### src/rtl/top_multiplier.sv
// top_multiplier: sequential 8x8 signed multiplier using radix-2 Booth recoding.
// One multiplier bit is retired per clock. The 17-bit sign-extended product is
// registered and qualified by Ready.

module top_multiplier (
  input  logic        clk,
  input  logic        Reset,
  input  logic        Start,
  input  logic [7:0]  M,
  input  logic [7:0]  N,
  output logic [16:0] Product,
  output logic        Ready
);

  typedef enum logic [1:0] {
    IDLE = 2'd0,
    BUSY = 2'd1,
    DONE = 2'd2
  } state_t;

  state_t      state_q, state_d;
  logic [8:0]  a_q, a_d;
  logic [7:0]  q_q, q_d;
  logic        q1_q, q1_d;
  logic [8:0]  mreg_q, mreg_d;
  logic [3:0]  count_q, count_d;
  logic [16:0] product_q, product_d;
  logic        ready_q, ready_d;
  logic [8:0]  sum;

  // Next-state logic: operand load, one Booth add/subtract+shift step, completion and handshake
  always_comb begin
    state_d   = state_q;
    a_d       = a_q;
    q_d       = q_q;
    q1_d      = q1_q;
    mreg_d    = mreg_q;
    count_d   = count_q;
    product_d = product_q;
    ready_d   = ready_q;
    sum       = a_q;

    unique case (state_q)
      IDLE: begin
        ready_d = 1'b0;
        if (Start) begin
          mreg_d  = {M[7], M};
          q_d     = N;
          a_d     = 9'd0;
          q1_d    = 1'b0;
          count_d = 4'd8;
          state_d = BUSY;
        end
      end

      BUSY: begin
        // The 9-bit accumulator leaves headroom for -(-128) without overflow
        case ({q_q[0], q1_q})
          2'b01:   sum = a_q + mreg_q;
          2'b10:   sum = a_q - mreg_q;
          default: sum = a_q;
        endcase
        a_d     = {sum[8], sum[8:1]};
        q_d     = {sum[0], q_q[7:1]};
        q1_d    = q_q[0];
        count_d = count_q - 4'd1;
        if (count_q == 4'd1) begin
          product_d = {a_d[7], a_d[7:0], q_d};
          ready_d   = 1'b1;
          state_d   = DONE;
        end
      end

      DONE: begin
        // A held Start keeps the result parked here rather than retriggering
        if (!Start) begin
          ready_d = 1'b0;
          state_d = IDLE;
        end
      end

      default: begin
        ready_d = 1'b0;
        state_d = IDLE;
      end
    endcase
  end

  // State registers with synchronous reset that aborts any operation in progress
  always_ff @(posedge clk) begin
    if (Reset) begin
      state_q   <= IDLE;
      a_q       <= 9'd0;
      q_q       <= 8'd0;
      q1_q      <= 1'b0;
      mreg_q    <= 9'd0;
      count_q   <= 4'd0;
      product_q <= 17'd0;
      ready_q   <= 1'b0;
    end else begin
      state_q   <= state_d;
      a_q       <= a_d;
      q_q       <= q_d;
      q1_q      <= q1_d;
      mreg_q    <= mreg_d;
      count_q   <= count_d;
      product_q <= product_d;
      ready_q   <= ready_d;
    end
  end

  assign Product = product_q;
  assign Ready   = ready_q;

endmodule

### config.mk
export PLATFORM = ihp-sg13g2
export DESIGN_NAME = top_multiplier
export DESIGN_NICKNAME = d
export VERILOG_FILES = /design/src/rtl/top_multiplier.sv
export SDC_FILE = /design/constraint.sdc
export NUM_CORES = 1
export LEC_CHECK = 0
export ABC_CLOCK_PERIOD_IN_PS = 2200
export BUFFER_PORTS_ARGS = -buffer_cell sg13g2_buf_2
export CORE_MARGIN = 25
export CORE_UTILIZATION = 59
export CTS_CLUSTER_DIAMETER = 150
export DETAILED_ROUTE_END_ITERATION = 12
export GPL_ROUTABILITY_DRIVEN = 0
export PLACE_DENSITY = 0.89
export RECOVER_POWER = 100
export SYNTH_ARGS = -nofsm -noshare
export SYNTH_HDL_FRONTEND = slang
export SYNTH_SLANG_ARGS = --single-unit
export TNS_END_PERCENT = 20
### constraint.sdc
create_clock -name clk -period 2.2 [get_ports clk]
set_input_delay 0.22 -clock clk [delete_from_list [all_inputs] [get_ports clk]]
set_output_delay 0.22 -clock clk [all_outputs]
set_load 0.01 [all_outputs]
[Word level (Yosys, flattened, before mapping)]
Cells that the tools add are included.
Storage, ports and cells
  input bits: 19
  output and inout bits: 18
  register bits after elaboration: 49
  word-level logic and storage cells: 42
Operators by class
  reductions and logical operators: 7
  add/subtract/negate cells: 3
  mux-type cells: 16
  equality and inequality tests: 8
Operators by type and width (number)
  9-bit one-hot mux with 2 select lines: 2
  8-bit one-hot mux with 2 select lines: 1
  9-bit adder: 1
  9-bit 2-to-1 mux: 1
  9-bit subtractor: 1
  8-bit 2-to-1 mux: 1
  4-bit one-hot mux with 2 select lines: 1
  2-bit AND reduction: 4
  2-bit 2-to-1 mux: 3
  2-bit inequality test, second input constant: 3
  2-bit one-hot mux with 3 select lines: 1
  2-bit by 1-bit == test with 1-bit output, second input constant: 2
  2-bit == test, second input constant: 2
  4-bit by 1-bit == test with 1-bit output, second input constant: 1
  4-bit 2-to-1 mux: 1
  1-bit one-hot mux with 2 select lines: 2
  4-bit by 1-bit subtractor with 4-bit output, second input constant: 1
  1-bit 2-to-1 mux: 3
  3-bit AND reduction: 1
  2-bit zero test: 1
  2-bit nonzero test: 1

[Longest topological paths before layout]
Gate-level depths: netlist of the first run.
  depth after elaboration: 3
  gate-level depth with buffers: 10
  gate-level depth less buffers: 9

[Worst setup path before layout of the first run]
OpenSTA, ideal clock, no wires.
  path type: reg-to-reg
  start: register q_q[0]
  end: register a_q[5]
  buffers on the path: 0
  library setup time: 0.121 ns
  setup slack: 0.389 ns
  arrival time: 1.690 ns
  data required time: 2.079 ns
  cell stages (with the launch flop): 10
  clock period less this slack: 1.811 ns
  cell sequence: dfrbpq_1 -> nor2b_1 -> nor3_1 -> a221oi_1 -> a221oi_1 -> a221oi_1 -> a221oi_1 -> or3_1 -> and4_1 -> or3_1
Between the ends
  word-level cells in the longest chain between the ends: 3
  elaborated cells on any way between the ends: 4
  those cells by class: 2 x eq/ne; 2 x mux
Ends and longest elaborated chain
  start: declaration: RTL line 23  | logic [7:0] q_q, q_d;
  start signal: assignment: RTL line 103  | q_q <= q_d;
  2-bit == test / 2-bit by 1-bit == test with 1-bit output (equally long branches): RTL line 58  | case ({q_q[0], q1_q})
  9-bit one-hot mux with 2 select lines (*): RTL line 58
  9-bit one-hot mux with 2 select lines (*): RTL line 43  | unique case (state_q)
  end signal: assignment: RTL line 93  | a_q <= 9'd0;
  end signal: assignment: RTL line 102  | a_q <= a_d;
  end: declaration: RTL line 22  | logic [8:0] a_q, a_d;
Mark *: on every way between the ends. The rest lies on a longest branch, timed or not.
A chain may end at the register's enable or synchronous reset.

[Worst setup path in the final report of the first run]
  start: register q1_q
  end: register a_q[5]
Between the ends
  word-level cells in the longest chain between the ends: 3
  elaborated cells on any way between the ends: 4
  those cells by class: 2 x eq/ne; 2 x mux
Ends and longest elaborated chain
  start: declaration: RTL line 24  | logic q1_q, q1_d;
  start signal: assignment: RTL line 104  | q1_q <= q1_d;
  2-bit == test / 2-bit by 1-bit == test with 1-bit output (equally long branches): RTL line 58
  9-bit one-hot mux with 2 select lines (*): RTL line 58
  9-bit one-hot mux with 2 select lines (*): RTL line 43
Marked as above.

==> results of run 1 <==
-- flip-flops by register name, indices dropped and copies added (netlist names) --
| signal | cells |
|---|---|
| state_q | 2 |
| count_q | 4 |
| q1_q | 1 |
| q_q | 8 |
| mreg_q | 8 |
| a_q | 8 |
| Product | 16 |
| Ready | 1 |
-- power groups by stage --
stage	combinational [mW]	sequential (mW)	clock, mW
6_report	0.330	1.27	0.349
5_1_grt	0.367	1.27	0.388
4_1_cts	0.319	1.27	0.355
3_5_place_dp	0.314	1.28	0
3_3_place_gp	0.303	1.28	0
2_1_floorplan	0.241	1.27	0
-- synthesized netlist by cell type, types with 8 or more instances --
cell type  instances
o21ai_1           23
dfrbpq_1          48
buf_1             21
nand3_1            8
nor3_1            17
a221oi_1          11
nor2_1            41
xnor2_1           13
nand2_1           57
a21oi_1           46
a22oi_1           10
nor2b_1           15
nand2b_1          10
and2_1             9
inv_1             18
-- cells in the final DEF, fill, tap and decap left out, types with 4 or more instances in the layout --
| master | netlist | layout |
|---|---|---|
| a21o_1 | 5 | 5 |
| o21ai_1 | 23 | 23 |
| nor2b_1 | 15 | 14 |
| nand3b_1 | 6 | 6 |
| nor2_1 | 41 | 41 |
| xnor2_1 | 13 | 13 |
| buf_4 | 1 | 9 |
| a221oi_1 | 11 | 11 |
| nor4_1 | 5 | 5 |
| xor2_1 | 4 | 4 |
| nor3_1 | 17 | 17 |
| inv_1 | 18 | 18 |
| nand2_1 | 57 | 57 |
| nand3_1 | 8 | 8 |
| buf_1 | 21 | 54 |
| a21oi_1 | 46 | 46 |
| or3_1 | 6 | 6 |
| dfrbpq_1 | 48 | 48 |
| nand2b_1 | 10 | 10 |
| and2_1 | 9 | 9 |
| a22oi_1 | 10 | 10 |
| tiehi | 1 | 48 |
| buf_2 | 2 | 19 |
-- what timing repair did --
item	CTS	global route
setup buffers	0	2
gates resized for setup	0	1
endpoints found under the setup margin	0	4
-- metal layers --
| layer | share of wire, % | GRT usage (%) |
|---|---|---|
| Metal5 | 0 | 0 |
| Metal2 | 53 | 19.8 |
| Metal3 | 40 | 10.2 |
| Metal4 | 6.3 | 0.0858 |
-- worst register-to-register path, stage by stage, from the launching register on --
cell	delay, ns
dfrbpq_1	0.24
nand2b_2	0.15
mux2_1	0.17
a221oi_1	0.18
a221oi_1	0.19
a221oi_1	0.29
a221oi_1	0.23
o21ai_1	0.24
and4_1	0.20
or3_1	0.08
-- cells by family after synthesis --
family	synth area share, %
AND/OR/NAND/NOR	28.9
XOR/XNOR	4.54
other	0.133
flip-flops	43.2
multiplexers	0.334
AO/OA/AOI/OAI	17.6
buffers and inverters	5.21
-- per-stage QoR --
step           setup TNS [ns]  total power [mW]  worst slack (ns)  cells
3_3_place_gp                0              1.58             0.250    481
5_1_grt               -0.0367              2.03           -0.0209    492
2_1_floorplan               0              1.51             0.389    434
3_5_place_dp                0              1.60             0.136    481
4_1_cts                     0              1.94            0.0842    490
6_report                    0              1.95             0.108    492
-- path summary, 6_finish.rpt --
kind,slack [ns],endpoint,depth (start not counted),start
min,0.16,mreg_q[6]$_SDFFE_PP0P_,3,M[6]
min reg2reg,0.30,Product[3]$_SDFFE_PP0P_,2,Product[3]$_SDFFE_PP0P_
max reg2reg,0.11,a_q[5]$_SDFFE_PP0P_,9,q1_q$_SDFFE_PP0P_
max,0.11,a_q[5]$_SDFFE_PP0P_,9,q1_q$_SDFFE_PP0P_
-- cell type report --
type,instances,area (um2)
Multi-Input combinational cell,296,2800
Fill cell,455,2730
Sequential cell,48,2350
Timing Repair Buffer,73,564
Tie cell,48,348
Clock buffer,9,131
Inverter,18,98.0
==> results.yml, run 1 <==
clock_tree:
  clkSinkCount: 48
  numCtsBuffers: 9
  ctsHoldBuffers: 0
  root_buffer: "buf_4"
  clk_latency_ns: 0.23
  clk_pin_slew_ns: 0.05
  cts.path.max_buffers: 2
  htree_num_levels: 3
  cts_tree: "done"
detailed_routing:
  route.detailed.drc: 0
  metal2Wirelength_mm: 5.82
  firstDrtPassIters: 4
  initialDrtViolationCount: 235
  wl_metal3_mm: 4.40
  viasPerCell: 6.11
  totalWireLength_mm: 10.9
  num_vias: 3004
  ant_nets: 0
  metal4_length_um: 683
  wl_per_cell_um: 22.2
synth:
  ys_dominant_reg_cell: "dfrbpq_1"
  yosysTopAreaCell: "dfrbpq_1"
  syn_inst: 387
  avgSynthCellArea_um2: 14.1
  ys_ff_latch: 48
  synth_area_um2: 5440
  synth_cell_type_count: 30
  yosys.area.top_type_share_pct: 43.2
  yosysSeqAreaShare_pct: 43.2
  yosys_warnings: 1
  synth_area_leaders: "dfrbpq_1 43%, a21oi_1 7.7%, nand2_1 7.6%"
sta:
  hold_slack_ns: 0.155
  fmax_ghz: 0.478
  fin_crit_sh_pct: 95.1
  fin_skew_ns: 0.00672
  slew_violations: 0
  fin_crit_ns: 2.09
  drv_fanout: 0
  worst_pin_slew_ns: 0.395
  setup_viol: 0
  rsz0062_at_grt: "true"
  hold_viol: 0
  relSlewSlack_pct: 84.2
pwr:
  power.leakage_nw: 196
  combPwrFrac_pct: 16.9
  p_seq_share_pct: 65.1
  switchingPower_mw: 0.433
  p_sw_share_pct: 22.2
  ir_worst_vdd_v: 0.00298
  p_clk_share_pct: 17.9
  intPower_mw: 1.52
  p_per_area_nw_per_um2: 310
die:
  taps: 0
  die-area_um2: 21300
  row_count: 25
  ios: 37
  fp.coreArea_um2: 9030
  fp.dieW_um: 146
  die_h_um: 146
  initial_core_util_pct: 60.2
critical_path:
  path_class: "flop to flop"
  path_common_cell: "a221oi_1"
  worstSetupEndpointType: "flop"
  crit_path_start_kind: "flop"
  max_stage_delay_ns: 0.29
  cp_top_family: "compound AO/OA/AOI/OAI gates"
  worstPathCellList: "nand2b_2 > mux2_1 > a221oi_1 > a221oi_1 > a221oi_1 > a221oi_1 > o21ai_1 > and4_1 > or3_1"
  critPathSlowestCell: "a221oi_1"
  cp_data_arrival_time_ns: 2.22
  critPathBufInv: 0
  required_ns: 2.32
  crit_fanout: 6
finish:
  drive_above_1_share_pct: 6.30
  antenna_cells: 0
  final_cell_area_um2: 6290
  final_util_pct: 69.7
  nets: 513
  syn2layout_area_growth_pct: 15.7
global_routing:
  grt_max_degree: 9
  grt_pass1_wl_mm: 18.0
  track_usage_pct: 7.24
  grt_overflow: 0
  first_global_vias: 2871
  antenna_found_initial: 0
place:
  placed_area_um2: 6170
  dp_hpwl_mm: 8.34
  io_buffer_count: 36
worst_hold_path:
  hp-class: "input pin to flop"
job:
  max-cap-violations: 0
outcome:
  status: "completed"
Power figures use the tool's default switching activity.
==> inputs of run 2 (changes only) <==
- ABC_AREA: default -> 1
- CORE_UTILIZATION: 59 -> 57
- PLACE_DENSITY: 0.89 -> 0.88
- RECOVER_POWER: 100 -> default
==> results.yml, run 2 <==
die:
  row_count: 23
  fp.dieW_um: 140
  initial_core_util_pct: 59.1
  die_h_um: 140
  taps: 0
  fp.coreArea_um2: 7760
  die-area_um2: 19500
  ios: 37
synth:
  synth_area_leaders: "dfrbpq_1 51%, a21oi_1 9.1%, o21ai_1 7.5%"
  synth_most_common_cell: "dfrbpq_1"
  synth_cell_type_count: 25
  avgSynthCellArea_um2: 15.3
  yosysTopAreaCell: "dfrbpq_1"
  synth_area_um2: 4590
  yosys_warnings: 1
  syn_inst: 299
  yosys-top-cells-count: "48 x dfrbpq_1, 46 x a21oi_1, 38 x o21ai_1, 34 x nand2_1, 31 x inv_1"
  yosys.area.top_type_share_pct: 51.2
  ys_dominant_reg_cell: "dfrbpq_1"
  yosysSeqAreaShare_pct: 51.2
  ys_ff_latch: 48
clock_tree:
  numCtsBuffers: 9
  cts.path.max_buffers: 2
  htree_num_levels: 3
  cts_tree: "done"
  ctsResizeCount: 0
  clk_latency_ns: 0.23
  root_buffer: "buf_4"
  cts_setup_buffers: 0
  ctsHoldBuffers: 0
  clk_pin_slew_ns: 0.04
  clkSinkCount: 48
sta:
  worst_pin_slew_ns: 0.273
  hold_slack_ns: 0.146
  setup_ws_ns: 0.392
  relSlewSlack_pct: 89.1
  fin_crit_sh_pct: 82.2
  rsz0062_at_grt: "false"
  fin_crit_ns: 1.81
  hold_viol: 0
  setup_viol: 0
  fin_skew_ns: 0.00518
  fmax_ghz: 0.553
  drv_fanout: 0
  slew_violations: 0
  finalSetupTns_ns: 0
critical_path:
  r2r_start: "mreg_q[0]$_SDFFE_PP0P_"
  worstPathCellList: "inv_1 > nand2_2 > nand2_2 > xnor2_1 > xnor2_1 > o21ai_1 > nand2_1 > nand2_2 > nand2_2 > nand2_2 > nand2_2 > nand2_2 > nand2_2 > nand2_2 > nand2_2 > nand3_1 > nand4_1 > nand2_1 > a21oi_1"
  critPathBufInv: 1
  worstSetupEndpointType: "flop"
  required_ns: 2.30
  path_common_cell: "nand2_2"
  cp_top_family: "simple AND/OR/NAND/NOR gates"
  r2r_slack_ns: 0.39
  crit_fanout: 5
  critPathSlowestCell: "dfrbpq_1"
  max_stage_delay_ns: 0.22
  cp.depth: 19
  crit_path_start_kind: "flop"
  path_class: "flop to flop"
  crit_path_start: "mreg_q[0]$_SDFFE_PP0P_"
  rr_worst_depth: 19
  cp_data_arrival_time_ns: 1.91
  r2r_end: "Product[15]$_SDFFE_PP0P_"
finish:
  largest_reg_flops: 16
  fillers: 374
  syn2layout_area_growth_pct: 18.1
  layout_common_cells: "48 x dfrbpq_1, 48 x tiehi, 46 x a21oi_1, 38 x o21ai_1, 36 x buf_2"
  final_cells: 396
  nets: 417
  antenna_cells: 0
  drive_above_1_share_pct: 15.2
worst_hold_path:
  hold_path_startpoint: "Reset"
  hp-class: "input pin to flop"
  hold_depth: 2
  hold_end: "q_q[0]$_SDFFE_PP0P_"
global_routing:
  first_global_vias: 2195
  grt_overflow: 0
  track_usage_pct: 5.99
  grt_max_degree: 9
  grt_pass1_wl_mm: 13.2
  antenna_found_initial: 0
place:
  dp_hpwl_mm: 6.63
  io_buffer_count: 36
  dp_cells: 387
  dp_slack_ns: 0.416
pwr:
  p_seq_share_pct: 67.6
  switchingPower_mw: 0.369
  p_clk_share_pct: 17.8
  combPwrFrac_pct: 14.6
  p_sw_share_pct: 19.8
  power.leakage_nw: 173
  ir_worst_vdd_v: 0.00346
  intPower_mw: 1.49
  p_per_area_nw_per_um2: 344
detailed_routing:
  totalWireLength_mm: 8.15
  num_vias: 2191
  viasPerCell: 5.53
  firstDrtPassIters: 4
  route.detailed.drc: 0
  wl_per_cell_um: 20.6
  ant_nets: 0
  initialDrtViolationCount: 117
outcome:
  status: "completed"
job:
  max-cap-violations: 0
[run 2: routing by layer]
layer   vias up  share of wire, %  track usage [%]  wire (um)
Metal5        -                 0                0          0
Metal4        0               2.5                0        203
Metal3       43                39             7.92       3160
Metal2      969                59             17.2       4780
Metal1     1179                 -                -          -
[run 2: stage by stage]
step / power (mW) / utilization [%] / area, um2
floorplan: 1.47 / - / 4930
global placement: 1.53 / 68.2 / 5290
detailed placement: 1.54 / 68.2 / 5290
CTS: 1.87 / 69.8 / 5420
global route: 1.95 / 69.8 / 5420
finish: 1.86 / 69.8 / 5420
[run 2: cell type report]
cell class | count | area, um2 | area share [%]
multi-input combinational | 205 | 1950 | 36.0
timing repair buffer | 54 | 457 | 8.43
clock buffer | 9 | 131 | 2.41
tie | 48 | 348 | 6.43
sequential | 48 | 2350 | 43.4
inverter | 32 | 180 | 3.31
[run 2: power by group through the flow]
stage / Sequential, mW / Combinational (mW) / Clock (mW)
floorplan: 1.27 / 0.204 / 0
global placement: 1.27 / 0.258 / 0
detailed placement: 1.28 / 0.269 / 0
CTS: 1.26 / 0.271 / 0.344
global route: 1.26 / 0.310 / 0.380
finish: 1.26 / 0.272 / 0.331
[run 2: logic make-up after synthesis]
group / synth area share (%)
compound gates: 19.7
xor+xnor: 6.01
buf+inv: 6.01
flops: 51.2
other cells: 0.158
simple gates: 16.8
[run 2: worst register-to-register path: stages (launching register included)]
cell and delay, ns:
dfrbpq_1 0.22, inv_1 0.09, nand2_2 0.06, nand2_2 0.05, xnor2_1 0.12, xnor2_1 0.15, o21ai_1 0.16, nand2_1 0.09
nand2_2 0.05, nand2_2 0.05, nand2_2 0.04, nand2_2 0.05, nand2_2 0.05, nand2_2 0.05, nand2_2 0.05, nand2_2 0.06
nand3_1 0.06, nand4_1 0.16, nand2_1 0.08, a21oi_1 0.07
[run 2: worst max-delay path by stage]
stage                                           to
final                     Product[15]$_SDFFE_PP0P_
after detailed placement  Product[15]$_SDFFE_PP0P_
after floorplan                a_q[7]$_SDFFE_PP0P_
after global placement         a_q[7]$_SDFFE_PP0P_
after global routing           a_q[7]$_SDFFE_PP0P_
after CTS                 Product[15]$_SDFFE_PP0P_
